## config.mk

```make
export PLATFORM = ihp-sg13g2
export DESIGN_NAME = pc_sequencer_flat
export DESIGN_NICKNAME = d
export VERILOG_FILES = /design/src/rtl/pc_seq_pkg.sv /design/src/rtl/pc_seq_if.sv /design/src/rtl/pc_seq_cycle_cnt.sv /design/src/rtl/pc_sequencer.sv /design/src/flat_wrapper.sv
export SDC_FILE = /design/constraint.sdc
export NUM_CORES = 1
export LEC_CHECK = 0
export BUFFER_PORTS_ARGS = -buffer_cell sg13g2_buf_2
export CORE_MARGIN = 20
export CORE_UTILIZATION = 50
export DETAILED_ROUTE_END_ITERATION = 6
export GPL_ROUTABILITY_DRIVEN = 0
export HOLD_SLACK_MARGIN = 0.02
export PLACE_DENSITY_LB_ADDON = 0.15
export SETUP_SLACK_MARGIN = 0.5
export SLEW_MARGIN = 20
export SYNTH_ARGS = -nofsm -noshare
export SYNTH_HDL_FRONTEND = slang
export SYNTH_SLANG_ARGS = --single-unit
```

## constraint.sdc

```tcl
create_clock -name clk -period 1.8 [get_ports clk]
set_input_delay 0.36 -clock clk [delete_from_list [all_inputs] [get_ports clk]]
set_output_delay 0.36 -clock clk [all_outputs]
set_load 0.005 [all_outputs]
```

## src/rtl/pc_seq_pkg.sv

```systemverilog
// rtl/pc_seq_pkg.sv - shared types and widths for the fetch-stage PC sequencer
// Contents: PC_W / IDX_W widths, pc_t / idx_t, state_t (IDLE, RUN, BRANCH, HALT), PC_MAX.
package pc_seq_pkg;

  localparam int PC_W  = 11;
  localparam int IDX_W = 6;

  typedef logic [PC_W-1:0]  pc_t;
  typedef logic [IDX_W-1:0] idx_t;

  typedef enum logic [1:0] {
    IDLE   = 2'd0,
    RUN    = 2'd1,
    BRANCH = 2'd2,
    HALT   = 2'd3
  } state_t;

  localparam pc_t PC_MAX = '1;

endpackage

```

## src/rtl/pc_seq_if.sv

```systemverilog
// rtl/pc_seq_if.sv - control, decoder, LUT and fetch signals of the PC sequencer
// master: decoder/control side (drives start, stall, halt, br_*, lut_target)
// slave : pc_sequencer (drives lut_index, pc, fetch_valid, done, pc_wrap)
interface pc_seq_if;
  import pc_seq_pkg::*;

  logic start;
  logic stall;
  logic halt;
  logic br_req;
  logic br_abs;
  idx_t br_idx;
  idx_t lut_index;
  pc_t  lut_target;
  pc_t  pc;
  logic fetch_valid;
  logic done;
  logic pc_wrap;

  modport master (
    output start, stall, halt, br_req, br_abs, br_idx, lut_target,
    input  lut_index, pc, fetch_valid, done, pc_wrap
  );

  modport slave (
    input  start, stall, halt, br_req, br_abs, br_idx, lut_target,
    output lut_index, pc, fetch_valid, done, pc_wrap
  );

endinterface

```

## src/rtl/pc_seq_cycle_cnt.sv

```systemverilog
// rtl/pc_seq_cycle_cnt.sv - saturating cycle counter for the PC sequencer
// Ports: clk, rst_n (async active-low), clr (sync clear), en (count), cnt (CNT_W, saturates at all-ones)
module pc_seq_cycle_cnt #(
  parameter int CNT_W = 16
) (
  input  logic             clk,
  input  logic             rst_n,
  input  logic             clr,
  input  logic             en,
  output logic [CNT_W-1:0] cnt
);

  always_ff @(posedge clk or negedge rst_n) begin
    if (!rst_n) begin
      cnt <= '0;
    end else if (clr) begin
      cnt <= '0;
    end else if (en && (cnt != '1)) begin
      cnt <= cnt + CNT_W'(1);
    end
  end

endmodule

```

## src/rtl/pc_sequencer.sv

```systemverilog
// rtl/pc_sequencer.sv - fetch-stage program counter with halt and LUT-based branches
// Ports: clk, rst_n (async active-low), bus (pc_seq_if.slave: start/stall/halt/br_* in,
//        lut_index out, lut_target in, pc/fetch_valid/done/pc_wrap out),
//        cycle_cnt (CNT_W, only when PC_SEQ_CYCLE_CNT_EN is defined).
// Optional feature macro: PC_SEQ_CYCLE_CNT_EN (RUN/BRANCH cycle counter).
module pc_sequencer
  import pc_seq_pkg::*;
#(
  parameter pc_t START_PC = '0,
  parameter int  CNT_W    = 16
) (
  input  logic             clk,
  input  logic             rst_n,
  pc_seq_if.slave          bus
`ifdef PC_SEQ_CYCLE_CNT_EN
  ,
  output logic [CNT_W-1:0] cycle_cnt
`endif
);

  state_t state_q, state_d;
  pc_t    pc_q, pc_d;
  idx_t   idx_q, idx_d;
  logic   abs_q, abs_d;
  logic   done_q, done_d;
  logic   wrap_q, wrap_d;
  logic   start_ok;

  // start is only honoured when nothing is executing
  assign start_ok = bus.start && ((state_q == IDLE) || (state_q == HALT));

  always_ff @(posedge clk or negedge rst_n) begin
    if (!rst_n) begin
      state_q <= IDLE;
      pc_q    <= '0;
      idx_q   <= '0;
      abs_q   <= 1'b0;
      done_q  <= 1'b0;
      wrap_q  <= 1'b0;
    end else begin
      state_q <= state_d;
      pc_q    <= pc_d;
      idx_q   <= idx_d;
      abs_q   <= abs_d;
      done_q  <= done_d;
      wrap_q  <= wrap_d;
    end
  end

  always_comb begin
    state_d = state_q;
    pc_d    = pc_q;
    idx_d   = idx_q;
    abs_d   = abs_q;
    done_d  = done_q;
    wrap_d  = wrap_q;
    if (start_ok) begin
      // covers both IDLE and HALT; start beats a concurrent halt
      state_d = RUN;
      pc_d    = START_PC;
      done_d  = 1'b0;
      wrap_d  = 1'b0;
    end else begin
      case (state_q)
        RUN: begin
          if (!bus.stall) begin
            if (bus.halt) begin
              state_d = HALT;
              done_d  = 1'b1;
            end else if (bus.br_req) begin
              state_d = BRANCH;
              idx_d   = bus.br_idx;
              abs_d   = bus.br_abs;
            end else begin
              pc_d = pc_q + pc_t'(1);
              if (pc_q == PC_MAX) wrap_d = 1'b1;
            end
          end
        end
        BRANCH: begin
          // lut_target is valid this cycle from the registered lut_index
          if (!bus.stall) begin
            state_d = RUN;
            pc_d    = abs_q ? bus.lut_target : (pc_q + bus.lut_target);
          end
        end
        default: ;
      endcase
    end
  end

  assign bus.pc          = pc_q;
  assign bus.lut_index   = idx_q;
  assign bus.done        = done_q;
  assign bus.pc_wrap     = wrap_q;
  assign bus.fetch_valid = (state_q == RUN) && !bus.stall;

`ifdef PC_SEQ_CYCLE_CNT_EN
  pc_seq_cycle_cnt #(.CNT_W(CNT_W)) u_cycle_cnt (
    .clk   (clk),
    .rst_n (rst_n),
    .clr   (start_ok),
    .en    ((state_q == RUN) || (state_q == BRANCH)),
    .cnt   (cycle_cnt)
  );
`endif

endmodule

```

## src/flat_wrapper.sv

```systemverilog
// flat-port wrapper written by rule: the top's interface ports become plain ports
module pc_sequencer_flat import pc_seq_pkg::*;
#(
  parameter pc_t START_PC = '0,
  parameter int  CNT_W    = 16
)
  (clk, rst_n, bus_start, bus_stall, bus_halt, bus_br_req, bus_br_abs, bus_br_idx, bus_lut_target, bus_lut_index, bus_pc, bus_fetch_valid, bus_done, bus_pc_wrap);
  pc_seq_if bus_i ();
  input  logic clk;
  input  logic rst_n;
  input wire logic [$bits(bus_i.start)-1:0] bus_start;
  input wire logic [$bits(bus_i.stall)-1:0] bus_stall;
  input wire logic [$bits(bus_i.halt)-1:0] bus_halt;
  input wire logic [$bits(bus_i.br_req)-1:0] bus_br_req;
  input wire logic [$bits(bus_i.br_abs)-1:0] bus_br_abs;
  input wire logic [$bits(bus_i.br_idx)-1:0] bus_br_idx;
  input wire logic [$bits(bus_i.lut_target)-1:0] bus_lut_target;
  output wire logic [$bits(bus_i.lut_index)-1:0] bus_lut_index;
  output wire logic [$bits(bus_i.pc)-1:0] bus_pc;
  output wire logic [$bits(bus_i.fetch_valid)-1:0] bus_fetch_valid;
  output wire logic [$bits(bus_i.done)-1:0] bus_done;
  output wire logic [$bits(bus_i.pc_wrap)-1:0] bus_pc_wrap;
  assign bus_i.start = bus_start;
  assign bus_i.stall = bus_stall;
  assign bus_i.halt = bus_halt;
  assign bus_i.br_req = bus_br_req;
  assign bus_i.br_abs = bus_br_abs;
  assign bus_i.br_idx = bus_br_idx;
  assign bus_i.lut_target = bus_lut_target;
  assign bus_lut_index = bus_i.lut_index;
  assign bus_pc = bus_i.pc;
  assign bus_fetch_valid = bus_i.fetch_valid;
  assign bus_done = bus_i.done;
  assign bus_pc_wrap = bus_i.pc_wrap;
  pc_sequencer #(.START_PC(START_PC), .CNT_W(CNT_W)) u_core (.clk(clk), .rst_n(rst_n), .bus(bus_i));
endmodule
```

# --- Yosys cells after proc, flatten, opt, wreduce, memory -nomap -nowiden ---
# Cells that the tools add are included.
word_totals:
  regBits: 22
  input_bits: 24
  wordCells: 60
op_classes:
  n_addsub: 2
  n_eq_ne: 12
  n_mux: 23
  bitwise_logic: 3
  reduce_logical: 14
ops:
  columns: ["op", "n"]
  rows:
  - ["two-way mux 11 bit", 6]
  - ["case mux 11 bit (2 select lines)", 1]
  - ["AND reduction 5 bit", 3]
  - ["!= test 3 x 2 -> 1 bit (second input constant)", 4]
  - ["adder 11 x 1 -> 11 bit (second input constant)", 1]
  - ["adder 11 bit", 1]
  - ["equality test 11 bit (second input constant)", 1]
  - ["two-way mux 1 bit", 10]
  - ["two-way mux 2 bit", 5]
  - ["!= test 2 x 1 -> 1 bit (second input constant)", 3]
  - ["nonzero test 2 bit", 3]
  - ["equality test 2 bit (second input constant)", 2]
  - ["!= test 4 x 3 -> 1 bit (second input constant)", 1]
  - ["case mux 2 bit (2 select lines)", 1]
  - ["AND reduction 4 bit", 1]
  - ["inverter 1 bit", 3]
  - ["AND reduction 3 bit", 1]
  - ["nonzero test 3 bit", 1]
  - ["equality test 2 x 1 -> 1 bit (second input constant)", 1]
  - ["logical AND 1 bit", 2]
  - ["zero test 2 bit", 1]
  - ["zero test 1 bit", 1]
  - ["logical OR 1 bit", 1]

# --- Depth between registers and ports, before layout ---
# Gate-level depths: netlist (run 1).
depth:
  depth_word: 7
  depth_mapped: 9

# --- Least setup slack after synthesis (run 1) ---
# Ideal clock, no wire load.
synth_path:
  path_kind: "input-to-reg"
  start: "input bus_lut_target[5]"
  end: "register u_core.pc_q[9], in the netlist u_core.bus.pc[9]"
  setup_time_ns: 0.124
  arrival_time_ns: 1.274
  setup_slack_ns: 0.402
  path_stages: 8
  n_path_buf: 1
  path_cell_list: "buf_1 > o21ai_1 > a21o_1 > or3_2 > a21oi_2 > or3_1 > a21oi_1 > or4_1"
synth_via:
  elab_chain_len: 5
synth_rtl:
  columns: ["item", "line", "source"]
  rows:
  - ["start, declared", "flat_wrapper.sv:17", "input wire logic [$bits(bus_i.lut_target)-1:0] bus_lut_target;"]
  - ["adder 11 bit", "pc_sequencer.sv:84", "pc_d = abs_q ? bus.lut_target : (pc_q + bus.lut_target);"]
  - ["two-way mux 11 bit", "pc_sequencer.sv:84", null]
  - ["two-way mux 11 bit", "pc_sequencer.sv:82", "if (!bus.stall) begin"]
  - ["case mux 11 bit (2 select lines)", "pc_sequencer.sv:64", "case (state_q)"]
  - ["two-way mux 11 bit", "pc_sequencer.sv:57", "if (start_ok) begin"]
  - ["end signal, assigned", "pc_sequencer.sv:42", "pc_q <= pc_d;"]
  - ["end, declared", "pc_sequencer.sv:22", "pc_t pc_q, pc_d;"]
# Every way passes these cells. The select of a mux whose other input is x is not followed.
# A chain may end at the register's enable or synchronous reset.

# --- Final worst setup path (run 1) ---
layout_path:
  start: "input bus_lut_target[1]"
  end: "register u_core.pc_q[9], in the netlist u_core.bus.pc[9]"
# Same word-level chain as after synthesis.

==> run summary, run 1 <==
## Status
* **result of the run** complete, no violations

## Synthesis
* **portion of synthesized cell area occupied by the leading cell type** 32.0%
* **leading post-synthesis cells by instance count** o21ai_1 (35), dfrbpq_1 (22), a21oi_1 (21), nor2_1 (20), nand2_1 (19)
* **top flip-flop cell by instance count after synthesis** dfrbpq_1
* **post-synthesis register bit count** 22
* **Seq/Total Area, Yosys** 32.0%
* **Synth Net Count** 275
* **per-instance average area after synthesis** 13.4 sq um
* **cell area after technology mapping** 0.00337 sq mm
* **most numerous cell in the Yosys netlist** o21ai_1
* **number of distinct library cell variants in the gate-level netlist after synthesis** 30
* **gate count of the mapped netlist** 251
* **Synth area leader** dfrbpq_1
* **count of warnings emitted by yosys** 1
* **biggest area contributors in the synthesized netlist** dfrbpq_1 (32%), o21ai_1 (9.4%), a21oi_1 (5.6%)

## Global route
* **overflow left after global routing** 0
* **Overall Global Routing Usage** 6.98%
* **number of antenna violations at the first check in global routing** 0
* **pin count of the biggest net entering global routing** 9
* **vias in the first global route** 2011
* **wire length of the first global-routing pass** 11800 um

## Drt
* **total length of routed Metal4 wires** 256 um
* **vias after detailed routing** 2053
* **DRT Metal2 WL** 4260 um
* **count of unresolved DRC violations after routing** 0
* **post-DR vias/cell** 6.17
* **number of antenna-violating nets in the routed design** 0
* **routed wire length** 7690 um
* **routed length per instance** 23.1 um
* **DRC marker count from the first detailed-route iteration** 101
* **detailed-router iteration count before antenna repair** 4
* **routed wire length on Metal3** 3180 um
* **top routing layer used** Metal4

## Final layout
* **ratio of cells with drive above 1 in the final layout** 24.6%
* **filler-free cell count of the finished design** 333
* **total non-filler cell area in the finished layout** 0.00418 sq mm
* **number of antenna diodes** 0
* **growth of design area from synthesis to finish** 23.9%
* **layout net count** 357

## Worst setup path
* **cell-by-cell trace of the critical path** buf_4, a21o_1, a21o_1, o21ai_1, buf_2, a21oi_2, or3_1, and3_1, or4_1
* **Critical Path Source Type** input pin
* **Worst Path Arrival** 1380 ps
* **capturing element type of the critical path** register
* **critical path class** input pin to register
* **CP Buf/Inv Count** 2
* **Crit path top cell by count** a21o_1
* **CP max stage delay** 170 ps
* **maximum fanout along the worst path** 6
* **Max stage delay cell, worst path** or3_1
* **category of cells accounting for the largest share of critical-path delay** simple AND/OR/NAND/NOR gates
* **WP data required** 1880 ps

## Placement
* **half-perimeter wire length after placement** 5900 um
* **cell total after placement** 304
* **buffers added on ports** 43
* **Placement Cell Area** 0.00380 sq mm
* **placement-stage worst setup slack** 209 ps

## Timing
* **post-route clock skew** 8.02 ps
* **final setup violation count** 0
* **unrepaired setup endpoints after global routing** true
* **share of the cycle needed by the critical path after routing** 72.0%
* **worst-case headroom to the max-slew limit** 85.6%
* **shortest period the worst path allows** 1300 ps
* **tightest hold margin** 291 ps
* **transition at the pin with the smallest max-transition slack** 362 ps
* **Max Slew Vio Count** 0
* **Final TNS setup** 0 ps
* **pins over their fanout limit** 0
* **top achievable clock speed** 772 MHz
* **final setup slack of the worst path** 504 ps
* **number of failing hold endpoints at the final stage** 0

## Run
* **Maximum Capacitance Violations** 0

## Clock network
* **clock tree from TritonCTS** done
* **Clock Tree Root** buf_4
* **count of clock tree sinks** 22
* **CTS hold repair buffers** 0
* **clock insertion delay at the later pin of the skew report** 190 ps
* **buffer depth of the longest clock path** 2
* **maximum level of the CTS H-tree** 2
* **Clock transition at path regs** 50 ps
* **number of buffers created by CTS** 5

## Pwr
* **LEAKAGE** 159 nW
* **internal power consumption** 1.56 mW
* **switch share** 34.5%
* **peak supply drop** 4.97 mV
* **sequential share of power** 44.9%
* **Power Dens Cells** 568 mW/mm^2
* **Net Sw Power** 0.819 mW
* **relative contribution of combinational cells to total power** 45.7%
* **Clock power frac** 9.3%

## Floorplan
* **tap cell instance count** 0
* **area of the die** 0.0149 sq mm
* **area of the core** 0.00648 sq mm
* **initial core utilization** 52.1%
* **height of the die** 122 um
* **top-level port count** 44
* **die width** 122 um
* **standard-cell row count** 21

## Min path
* **worst min path class** register to register

==> cells by family (layout without fill, tap and decap cells) <==
| logic type | after synthesis | after routing | synth area share, % |
|---|---|---|---|
| XOR/XNOR | 12 | 12 | 5.16 |
| multiplexers | 9 | 9 | 4.84 |
| buffers and inverters | 27 | 109 | 6.13 |
| AO/OA/AOI/OAI | 77 | 77 | 23.0 |
| AND/OR/NAND/NOR | 104 | 104 | 28.9 |
| flip-flops | 22 | 22 | 32.0 |
==> state kept, by name, indices dropped and copies added, names as in the netlist <==
signal / flops
u_core.bus.lut_index: 6
u_core.state_q: 2
u_core.bus.pc_wrap: 1
u_core.bus.pc: 11
u_core.abs_q: 1
u_core.bus.done: 1
==> per-stage QoR <==
stage,total power [mW],utilization [%]
after global placement,2.02,58.6
after CTS,2.29,61.5
after floorplan,1.71,-
after detailed placement,2.04,58.6
final,2.37,64.5
after global routing,2.54,64.5
==> area by class of cell <==
cell class                      instances  area (sq um)
Multi-Input combinational cell        202          2160
Clock inverter                          2          10.9
Sequential cell                        22          1090
Fill cell                             383          2300
Timing Repair Buffer                   87           766
Inverter                               15          83.5
Clock buffer                            5          72.6
==> per-layer routing <==
| metal | GRT usage [%] | vias to the layer above |
|---|---|---|
| Metal1 | - | 1084 |
| Metal2 | 18.1 | 922 |
| Metal3 | 10.7 | 47 |
| Metal4 | 0 | 0 |
| Metal5 | 0 | - |
==> final timing paths <==
kind,start,end,slack (ps),cells past startpoint
setup / recovery,bus_lut_target[1],u_core.bus.pc[9],500,9
setup reg to reg,u_core.bus.pc[5],u_core.bus.pc[9],520,7
min in group asynchronous,rst_n,u_core.bus.lut_index[0],400,1
max in group asynchronous,rst_n,u_core.bus.lut_index[3],1100,2
hold reg to reg,u_core.bus.done,u_core.bus.done,290,2
hold / removal,u_core.bus.done,u_core.bus.done,290,2
==> worst register-to-register path, stage by stage (launching register included) <==
cell      delay [ps]
dfrbpq_1         280
inv_1             90
a21o_1           170
or3_2            200
a21oi_2           80
o21ai_1           80
and3_1            90
or4_1            170
==> power groups by stage <==
stage | Sequential (mW) | Clock [mW] | Combinational, mW
2_1_floorplan | 1.03 | 0 | 0.687
5_1_grt | 1.09 | 0.244 | 1.20
4_1_cts | 1.06 | 0.224 | 1.01
3_5_place_dp | 1.07 | 0 | 0.972
6_report | 1.07 | 0.222 | 1.09
3_3_place_gp | 1.06 | 0 | 0.960
==> repair_timing <==
item | 4_1_cts | 5_1_grt
setup buffers | 10 | 12
resized for setup | 8 | 23
gates cloned | 0 | 0
setup endpoints to repair | 8 | 10
pin swaps | 4 | 18
==> layout by cell type, fill, tap and decap left out, types with 10 or more instances in the layout <==
cell / n
a21oi_1: 17
o21ai_1: 35
buf_2: 52
nand3_1: 10
buf_1: 32
nor2_1: 18
inv_1: 16
nand2_1: 17
dfrbpq_1: 17
(Power assumes the default switching activity.)
==> run 2, diff against run 1 <==
- ABC_AREA: default -> 1
- clock period: 1.8 -> 1.2 ns (I/O delays scaled with it)
==> run summary, run 2 <==
## Synthesis
* **top flip-flop cell by instance count after synthesis** dfrbpq_1, unchanged
* **Seq/Total Area, Yosys** 36.6%, was 32.0%
* **gate count of the mapped netlist** 234, was 251
* **biggest area contributors in the synthesized netlist** dfrbpq_1 (37%), nand2_1 (13%), nand3_1 (7.7%), was dfrbpq_1 (32%), o21ai_1 (9.4%), a21oi_1 (5.6%)
* **per-instance average area after synthesis** 12.6 sq um, was 13.4 sq um
* **Synth Net Count** 258, was 275
* **most numerous cell in the Yosys netlist** nand2_1, was o21ai_1
* **cell area after technology mapping** 0.00295 sq mm, was 0.00337 sq mm
* **portion of synthesized cell area occupied by the leading cell type** 36.6%, was 32.0%
* **post-synthesis register bit count** 22, unchanged
* **leading post-synthesis cells by instance count** nand2_1 (51), inv_1 (28), nand3_1 (25), dfrbpq_1 (22), o21ai_1 (19), was o21ai_1 (35), dfrbpq_1 (22), a21oi_1 (21), nor2_1 (20), nand2_1 (19)
* **count of warnings emitted by yosys** 1, unchanged
* **Synth area leader** dfrbpq_1, unchanged
* **number of distinct library cell variants in the gate-level netlist after synthesis** 27, was 30

## Timing
* **Max Slew Vio Count** 0, unchanged
* **final setup slack of the worst path** -564 ps, was 504 ps
* **post-route clock skew** 7.08 ps, was 8.02 ps
* **unrepaired setup endpoints after global routing** true, unchanged
* **number of failing hold endpoints at the final stage** 0, unchanged
* **pins over their fanout limit** 0, unchanged
* **transition at the pin with the smallest max-transition slack** 293 ps, was 362 ps
* **shortest period the worst path allows** 1760 ps
* **final setup violation count** 20, was 0
* **share of the cycle needed by the critical path after routing** 147%
* **worst-case headroom to the max-slew limit** 88.3%, was 85.6%
* **top achievable clock speed** 567 MHz

## Global route
* **overflow left after global routing** 0, unchanged
* **number of antenna violations at the first check in global routing** 0, unchanged
* **vias in the first global route** 2225, was 2011
* **pin count of the biggest net entering global routing** 8, was 9
* **Overall Global Routing Usage** 8.47%, was 6.98%
* **wire length of the first global-routing pass** 13400 um, was 11800 um

## Floorplan
* **initial core utilization** 53.8%, was 52.1%
* **area of the die** 0.0136 sq mm, was 0.0149 sq mm
* **tap cell instance count** 0, unchanged
* **area of the core** 0.00548 sq mm, was 0.00648 sq mm
* **top-level port count** 44, unchanged
* **die width** 117 um, was 122 um
* **height of the die** 117 um, was 122 um
* **standard-cell row count** 19, was 21

## Clock network
* **Clock Tree Root** buf_4, unchanged
* **maximum level of the CTS H-tree** 2, unchanged
* **count of clock tree sinks** 22, unchanged
* **clock insertion delay at the later pin of the skew report** 200 ps, was 190 ps
* **number of buffers created by CTS** 5, unchanged
* **buffer depth of the longest clock path** 2, unchanged
* **Clock transition at path regs** 60 ps, was 50 ps
* **clock tree from TritonCTS** done, unchanged

## Drt
* **detailed-router iteration count before antenna repair** 5, was 4
* **number of antenna-violating nets in the routed design** 0, unchanged
* **DRC marker count from the first detailed-route iteration** 267, was 101
* **post-DR vias/cell** 6.05, was 6.17
* **routed wire length** 11100 um, was 7690 um
* **count of unresolved DRC violations after routing** 0, unchanged
* **vias after detailed routing** 2674, was 2053
* **routed wire length on Metal3** 4060 um, was 3180 um
* **routed length per instance** 25.0 um, was 23.1 um
* **DRT Metal2 WL** 5250 um, was 4260 um
* **total length of routed Metal4 wires** 1720 um, was 256 um

## Min path
* **cell count of the worst hold path** 2, unchanged
* **worst min path class** input pin to register, was register to register
* **worst hold start** bus_br_idx[5], was u_core.bus.done
* **Hold EP** u_core.bus.lut_index[5], was u_core.bus.done

## Final layout
* **Sequential Area** 0.00110 sq mm, was 0.00109 sq mm
* **Finished Core Util** 87.6%, was 64.5%
* **ratio of cells with drive above 1 in the final layout** 33.5%, was 24.6%
* **most used cells in the layout excluding fill and tap cells** buf_1 (133), buf_2 (65), nand2_1 (43), was buf_2 (52), o21ai_1 (35), buf_1 (32)
* **combined area of the multi-input logic cells** 0.00171 sq mm, was 0.00216 sq mm
* **growth of design area from synthesis to finish** 62.9%, was 23.9%
* **filler instances** 168, was 383
* **max reg flops** 11, unchanged
* **most common cell after layout, fill and taps aside** buf_1, was buf_2
* **number of antenna diodes** 0, unchanged
* **layout net count** 465, was 357

## Pwr
* **peak supply drop** 34.0 mV, was 4.97 mV
* **Power Dens Cells** 1000 mW/mm^2, was 568 mW/mm^2
* **final total power** 4.82 mW, was 2.37 mW
* **LEAKAGE** 90.8 nW, was 159 nW

## Status
* **failing checks** setup timing
* **result of the run** finished, violations left, was complete, no violations

## Worst setup path
* **Max stage delay cell, worst path** dfrbpq_2, was or3_1
* **r2r startpoint** u_core.bus.pc[1], was u_core.bus.pc[5]
* **WP data required** 1280 ps, was 1880 ps
* **worst r2r path cells** 17, was 7
* **maximum fanout along the worst path** 4, was 6
* **Crit path top cell by count** nand2_2, was a21o_1
* **Critical Path Source Type** register, was input pin
* **terminus of the critical flop-to-flop path** u_core.bus.pc[10], was u_core.bus.pc[9]
* **CP max stage delay** 220 ps, was 170 ps
* **start point of the critical path** u_core.bus.pc[1], was bus_lut_target[1]
* **critical path class** register to register, was input pin to register
* **cell-by-cell trace of the critical path** nor2_2, o21ai_1, nand2_2, nand3_1, nand3_1, nand2_2, nand3_1, nand2_2, nand3_1, nand2_2, nand3_1, nand2_2, o21ai_1, nand2_2, nand2_2, nand2_2, nand2_2, was buf_4, a21o_1, a21o_1, o21ai_1, buf_2, a21oi_2, or3_1, and3_1, or4_1
* **Worst Path Arrival** 1850 ps, was 1380 ps
* **worst-case register-to-register setup slack** -560 ps, was 520 ps
* **capturing element type of the critical path** register, unchanged

## Placement
* **buffers added on ports** 43, unchanged
* **half-perimeter wire length after placement** 5470 um, was 5900 um

## Run
* **Maximum Capacitance Violations** 0, unchanged

[run 2: cell count changes after synthesis, sizes merged, moves of 4 or more]
| cell | before | now |
|---|---|---|
| nand3 | 10 | 25 |
| buf | 12 | 2 |
| and3 | 9 | 0 |
| xnor2 | 7 | 1 |
| inv | 15 | 36 |
| nand2 | 19 | 60 |
| or4 | 4 | 0 |
| a21o | 9 | 1 |
| nor4 | 5 | 1 |
| nand4 | 5 | 0 |
| nor3 | 10 | 1 |
| a21oi | 22 | 10 |
| o21ai | 35 | 19 |
[run 2: final cells by class]
type	count	share of cell area [%]
Multi-Input combinational cell	174	35.6
Clock inverter	2	0.227
Inverter	36	4.80
Sequential cell	22	23.0
Clock buffer	6	1.66
Timing Repair Buffer	202	34.7
[run 2: how the worst max path moves through the flow]
stage	end	cells past startpoint
after floorplan	u_core.bus.pc[10]	18
after global placement	u_core.bus.pc[10]	19
after detailed placement	u_core.bus.pc[10]	19
after CTS	u_core.bus.pc[10]	18
after global routing	u_core.bus.pc[10]	18
final	u_core.bus.pc[10]	17
[run 2: power breakdown]
part / internal (mW) / switching, mW / total (mW)
Sequential: 1.47 / 0.162 / 1.63
Combinational: 1.34 / 1.48 / 2.82
Clock: 0.169 / 0.199 / 0.368
[run 2: metrics by stage]
stage / TNS [ps] / worst slack [ps] / cells / instance area [sq um] / hold slack (ps)
after detailed placement: -1870 / -439 / 346 / 3910 / 279
after CTS: -1820 / -312 / 413 / 4500 / 212
after global routing: -6340 / -711 / 442 / 4800 / 229
final: -4880 / -564 / 442 / 4800 / 239
after global placement: -1540 / -377 / 346 / 3910 / 280
after floorplan: -628 / -254 / 234 / 2990 / 269
[run 2: logic make-up (layout without fill, tap and decap cells)]
kind of cell / count (synthesis) / in the layout / share of synthesized area, %
buffers and inverters: 38 / 246 / 8.31
DFF: 22 / 22 / 36.6
muxes: 6 / 6 / 3.69
and+or+nand+nor: 129 / 129 / 37.9
AOI/OAI and AO/OA: 36 / 36 / 12.0
xor gates and xnor gates: 3 / 3 / 1.48
[run 2: timing repair]
action,CTS,global route
setup buffers,59,29
gates resized for setup,27,25
hold buffers,0,0
endpoints found under the setup margin,42,42
pin swaps,14,25
[run 2: metal layers]
metal,vias up,part of all wire (%),GRT usage (%)
Metal3,244,37,11.7
Metal5,-,0.24,0
Metal1,1191,-,-
Metal2,1227,47,23.1
Metal4,12,16,0.723
[run 2: worst max-delay path: cells and delay by family, from the launching register on]
family,cells,cell delay [ps]
simple gates,15,1200
flops,1,220
compound gates,2,260
==> run 3, diff against run 2 <==
- CTS_BUF_LIST: default -> sg13g2_buf_4
==> run summary, run 3 (same netlist as run 2, synthesis figures left out) <==
## Floorplan
* **top-level port count** 44, unchanged
* **standard-cell row count** 19, unchanged
* **initial core utilization** 53.8%, unchanged
* **tap cell instance count** 0, unchanged
* **die width** 117 um, unchanged
* **area of the core** 0.00548 sq mm, unchanged
* **area of the die** 0.0136 sq mm, unchanged
* **height of the die** 117 um, unchanged

## Clock network
* **maximum level of the CTS H-tree** 2, unchanged
* **count of clock tree sinks** 22, unchanged
* **number of buffers created by CTS** 5, unchanged
* **clock insertion delay at the later pin of the skew report** 200 ps, about the same
* **Clock Tree Root** buf_4, unchanged
* **clock tree from TritonCTS** done, unchanged
* **buffer depth of the longest clock path** 2, unchanged
* **Clock transition at path regs** 50 ps, was 60 ps

## Pwr
* **internal power consumption** 3.01 mW, was 2.98 mW
* **peak supply drop** 22.2 mV, was 34.0 mV
* **final total power** 4.95 mW, was 4.82 mW
* **switch share** 39.1%, was 38.2%
* **relative contribution of combinational cells to total power** 59.4%, was 58.6%
* **Net Sw Power** 1.94 mW, was 1.84 mW
* **Clock power frac** 7.3%, was 7.6%
* **LEAKAGE** 86.6 nW, was 90.8 nW
* **sequential share of power** 33.2%, was 33.8%
* **Power Dens Cells** 1020 mW/mm^2, was 1000 mW/mm^2

## Final layout
* **growth of design area from synthesis to finish** 65.3%, was 62.9%
* **max reg flops** 11, unchanged
* **filler instances** 167, was 168
* **layout net count** 471, was 465
* **combined area of the multi-input logic cells** 0.00170 sq mm, was 0.00171 sq mm
* **most used cells in the layout excluding fill and tap cells** buf_1 (137), buf_2 (64), nand2_1 (43), was buf_1 (133), buf_2 (65), nand2_1 (43)
* **number of antenna diodes** 0, unchanged
* **ratio of cells with drive above 1 in the final layout** 33.5%, about the same
* **Sequential Area** 0.00111 sq mm, was 0.00110 sq mm
* **most common cell after layout, fill and taps aside** buf_1, unchanged
* **Finished Core Util** 88.8%, was 87.6%

## Status
* **failing checks** setup timing, unchanged
* **result of the run** finished, violations left, unchanged

## Drt
* **vias after detailed routing** 2804, was 2674
* **DRC marker count from the first detailed-route iteration** 317, was 267
* **detailed-router iteration count before antenna repair** 5, unchanged
* **post-DR vias/cell** 6.26, was 6.05
* **routed length per instance** 27.5 um, was 25.0 um
* **routed wire length** 12300 um, was 11100 um
* **count of unresolved DRC violations after routing** 0, unchanged
* **number of antenna-violating nets in the routed design** 0, unchanged

## Global route
* **Overall Global Routing Usage** 8.93%, was 8.47%
* **pin count of the biggest net entering global routing** 8, unchanged
* **number of antenna violations at the first check in global routing** 0, unchanged
* **overflow left after global routing** 0, unchanged
* **wire length of the first global-routing pass** 13900 um, was 13400 um
* **vias in the first global route** 2239, was 2225

## Worst setup path
* **CP Buf/Inv Count** 13, was 0
* **CP max stage delay** 210 ps, was 220 ps
* **Worst Path Arrival** 1880 ps, was 1850 ps
* **critical path class** register to register, unchanged
* **cell-by-cell trace of the critical path** nor2_2, o21ai_1, buf_1, buf_1, buf_2, buf_2, buf_1, buf_1, buf_2, buf_1, buf_1, buf_2, buf_1, buf_1, buf_1, o21ai_1, nand3_1, nand2_1, o21ai_1, was nor2_2, o21ai_1, nand2_2, nand3_1, nand3_1, nand2_2, nand3_1, nand2_2, nand3_1, nand2_2, nand3_1, nand2_2, o21ai_1, nand2_2, nand2_2, nand2_2, nand2_2
* **Critical Path Source Type** register, unchanged
* **WP data required** 1270 ps, was 1280 ps
* **worst-case register-to-register setup slack** -610 ps, was -560 ps
* **category of cells accounting for the largest share of critical-path delay** buffers and inverters, was simple AND/OR/NAND/NOR gates
* **Max stage delay cell, worst path** dfrbpq_2, unchanged
* **capturing element type of the critical path** register, unchanged
* **Crit path top cell by count** buf_1, was nand2_2
* **maximum fanout along the worst path** 4, unchanged

## Timing
* **post-route clock skew** 6.75 ps, was 7.08 ps
* **number of failing hold endpoints at the final stage** 0, unchanged
* **transition at the pin with the smallest max-transition slack** 268 ps, was 293 ps
* **top achievable clock speed** 551 MHz, was 567 MHz
* **final setup violation count** 20, unchanged
* **final setup slack of the worst path** -614 ps, was -564 ps
* **pins over their fanout limit** 0, unchanged
* **share of the cycle needed by the critical path after routing** 151%, was 147%
* **shortest period the worst path allows** 1810 ps, was 1760 ps
* **Final TNS setup** -5780 ps, was -4880 ps
* **worst-case headroom to the max-slew limit** 89.3%, was 88.3%
* **unrepaired setup endpoints after global routing** true, unchanged
* **tightest hold margin** 232 ps, was 239 ps
* **Max Slew Vio Count** 0, unchanged

## Placement
* **half-perimeter wire length after placement** 5470 um, unchanged
* **placement-stage worst setup slack** -439 ps, unchanged
* **buffers added on ports** 43, unchanged

## Run
* **Maximum Capacitance Violations** 0, unchanged

## Min path
* **worst min path class** input pin to register, unchanged

[run 3: changes by cell type in the layout (fill, tap and decap cells not counted)]
| cell | before | now |
|---|---|---|
| buf_1 | 133 | 137 |
| a21oi_2 | 5 | 4 |
| inv_1 | 23 | 24 |
| buf_2 | 65 | 64 |
| buf_8 | 5 | 7 |
| dfrbpq_1 | 8 | 6 |
| a21oi_1 | 5 | 6 |
| dfrbpq_2 | 14 | 16 |
[run 3: final timing paths]
| path | start | end | cells past startpoint |
|---|---|---|---|
| setup / recovery | u_core.bus.pc[1] | u_core.bus.pc[2] | 19 |
| hold reg to reg | u_core.bus.done | u_core.bus.done | 2 |
| hold / removal | bus_br_abs | u_core.abs_q | 3 |
| setup reg to reg | u_core.bus.pc[1] | u_core.bus.pc[2] | 19 |
| min in group asynchronous | rst_n | u_core.bus.lut_index[3] | 1 |
| max in group asynchronous | rst_n | u_core.bus.pc[2] | 2 |
[run 3: what timing repair did]
item,in CTS,in global routing
hold endpoints to repair,0,0
setup endpoints to repair,42,42
cloned,0,0
hold buffers,0,0
gates resized for setup,27,28
setup buffers,59,35
pin swaps,14,22
[run 3: worst min-delay path: stages]
cell and delay (ps):
buf_2 70, nand2_2 30, o21ai_1 50
[run 3: per-stage QoR]
stage / cells / instance area, sq um
4_1_cts: 413 / 4500
3_5_place_dp: 346 / 3910
2_1_floorplan: 234 / 2990
5_1_grt: 448 / 4870
3_3_place_gp: 346 / 3910
6_report: 448 / 4870
[run 3: layout make-up]
type / instances / area share (%)
repair buffers: 208 / 35.7
multi-input cells: 174 / 35.0
inverters: 36 / 4.73
clock inverters: 3 / 0.335
clock buffers: 5 / 1.49
flip-flops and latches: 22 / 22.7
[run 3: power groups by stage]
stage	Clock (mW)	Sequential, mW	Combinational, mW
floorplan	0	1.58	1.10
global placement	0	1.58	1.84
detailed placement	0	1.59	1.87
CTS	0.347	1.60	2.24
global route	0.382	1.67	3.14
finish	0.363	1.65	2.94
[run 3: metal layers]
| layer | wire length (um) | up-vias | GRT usage (%) |
|---|---|---|---|
| Metal5 | 52 | - | 0 |
| Metal4 | 2440 | 23 | 0.688 |
| Metal3 | 4310 | 328 | 11.8 |
| Metal2 | 5520 | 1256 | 25.0 |
| Metal1 | - | 1197 | - |
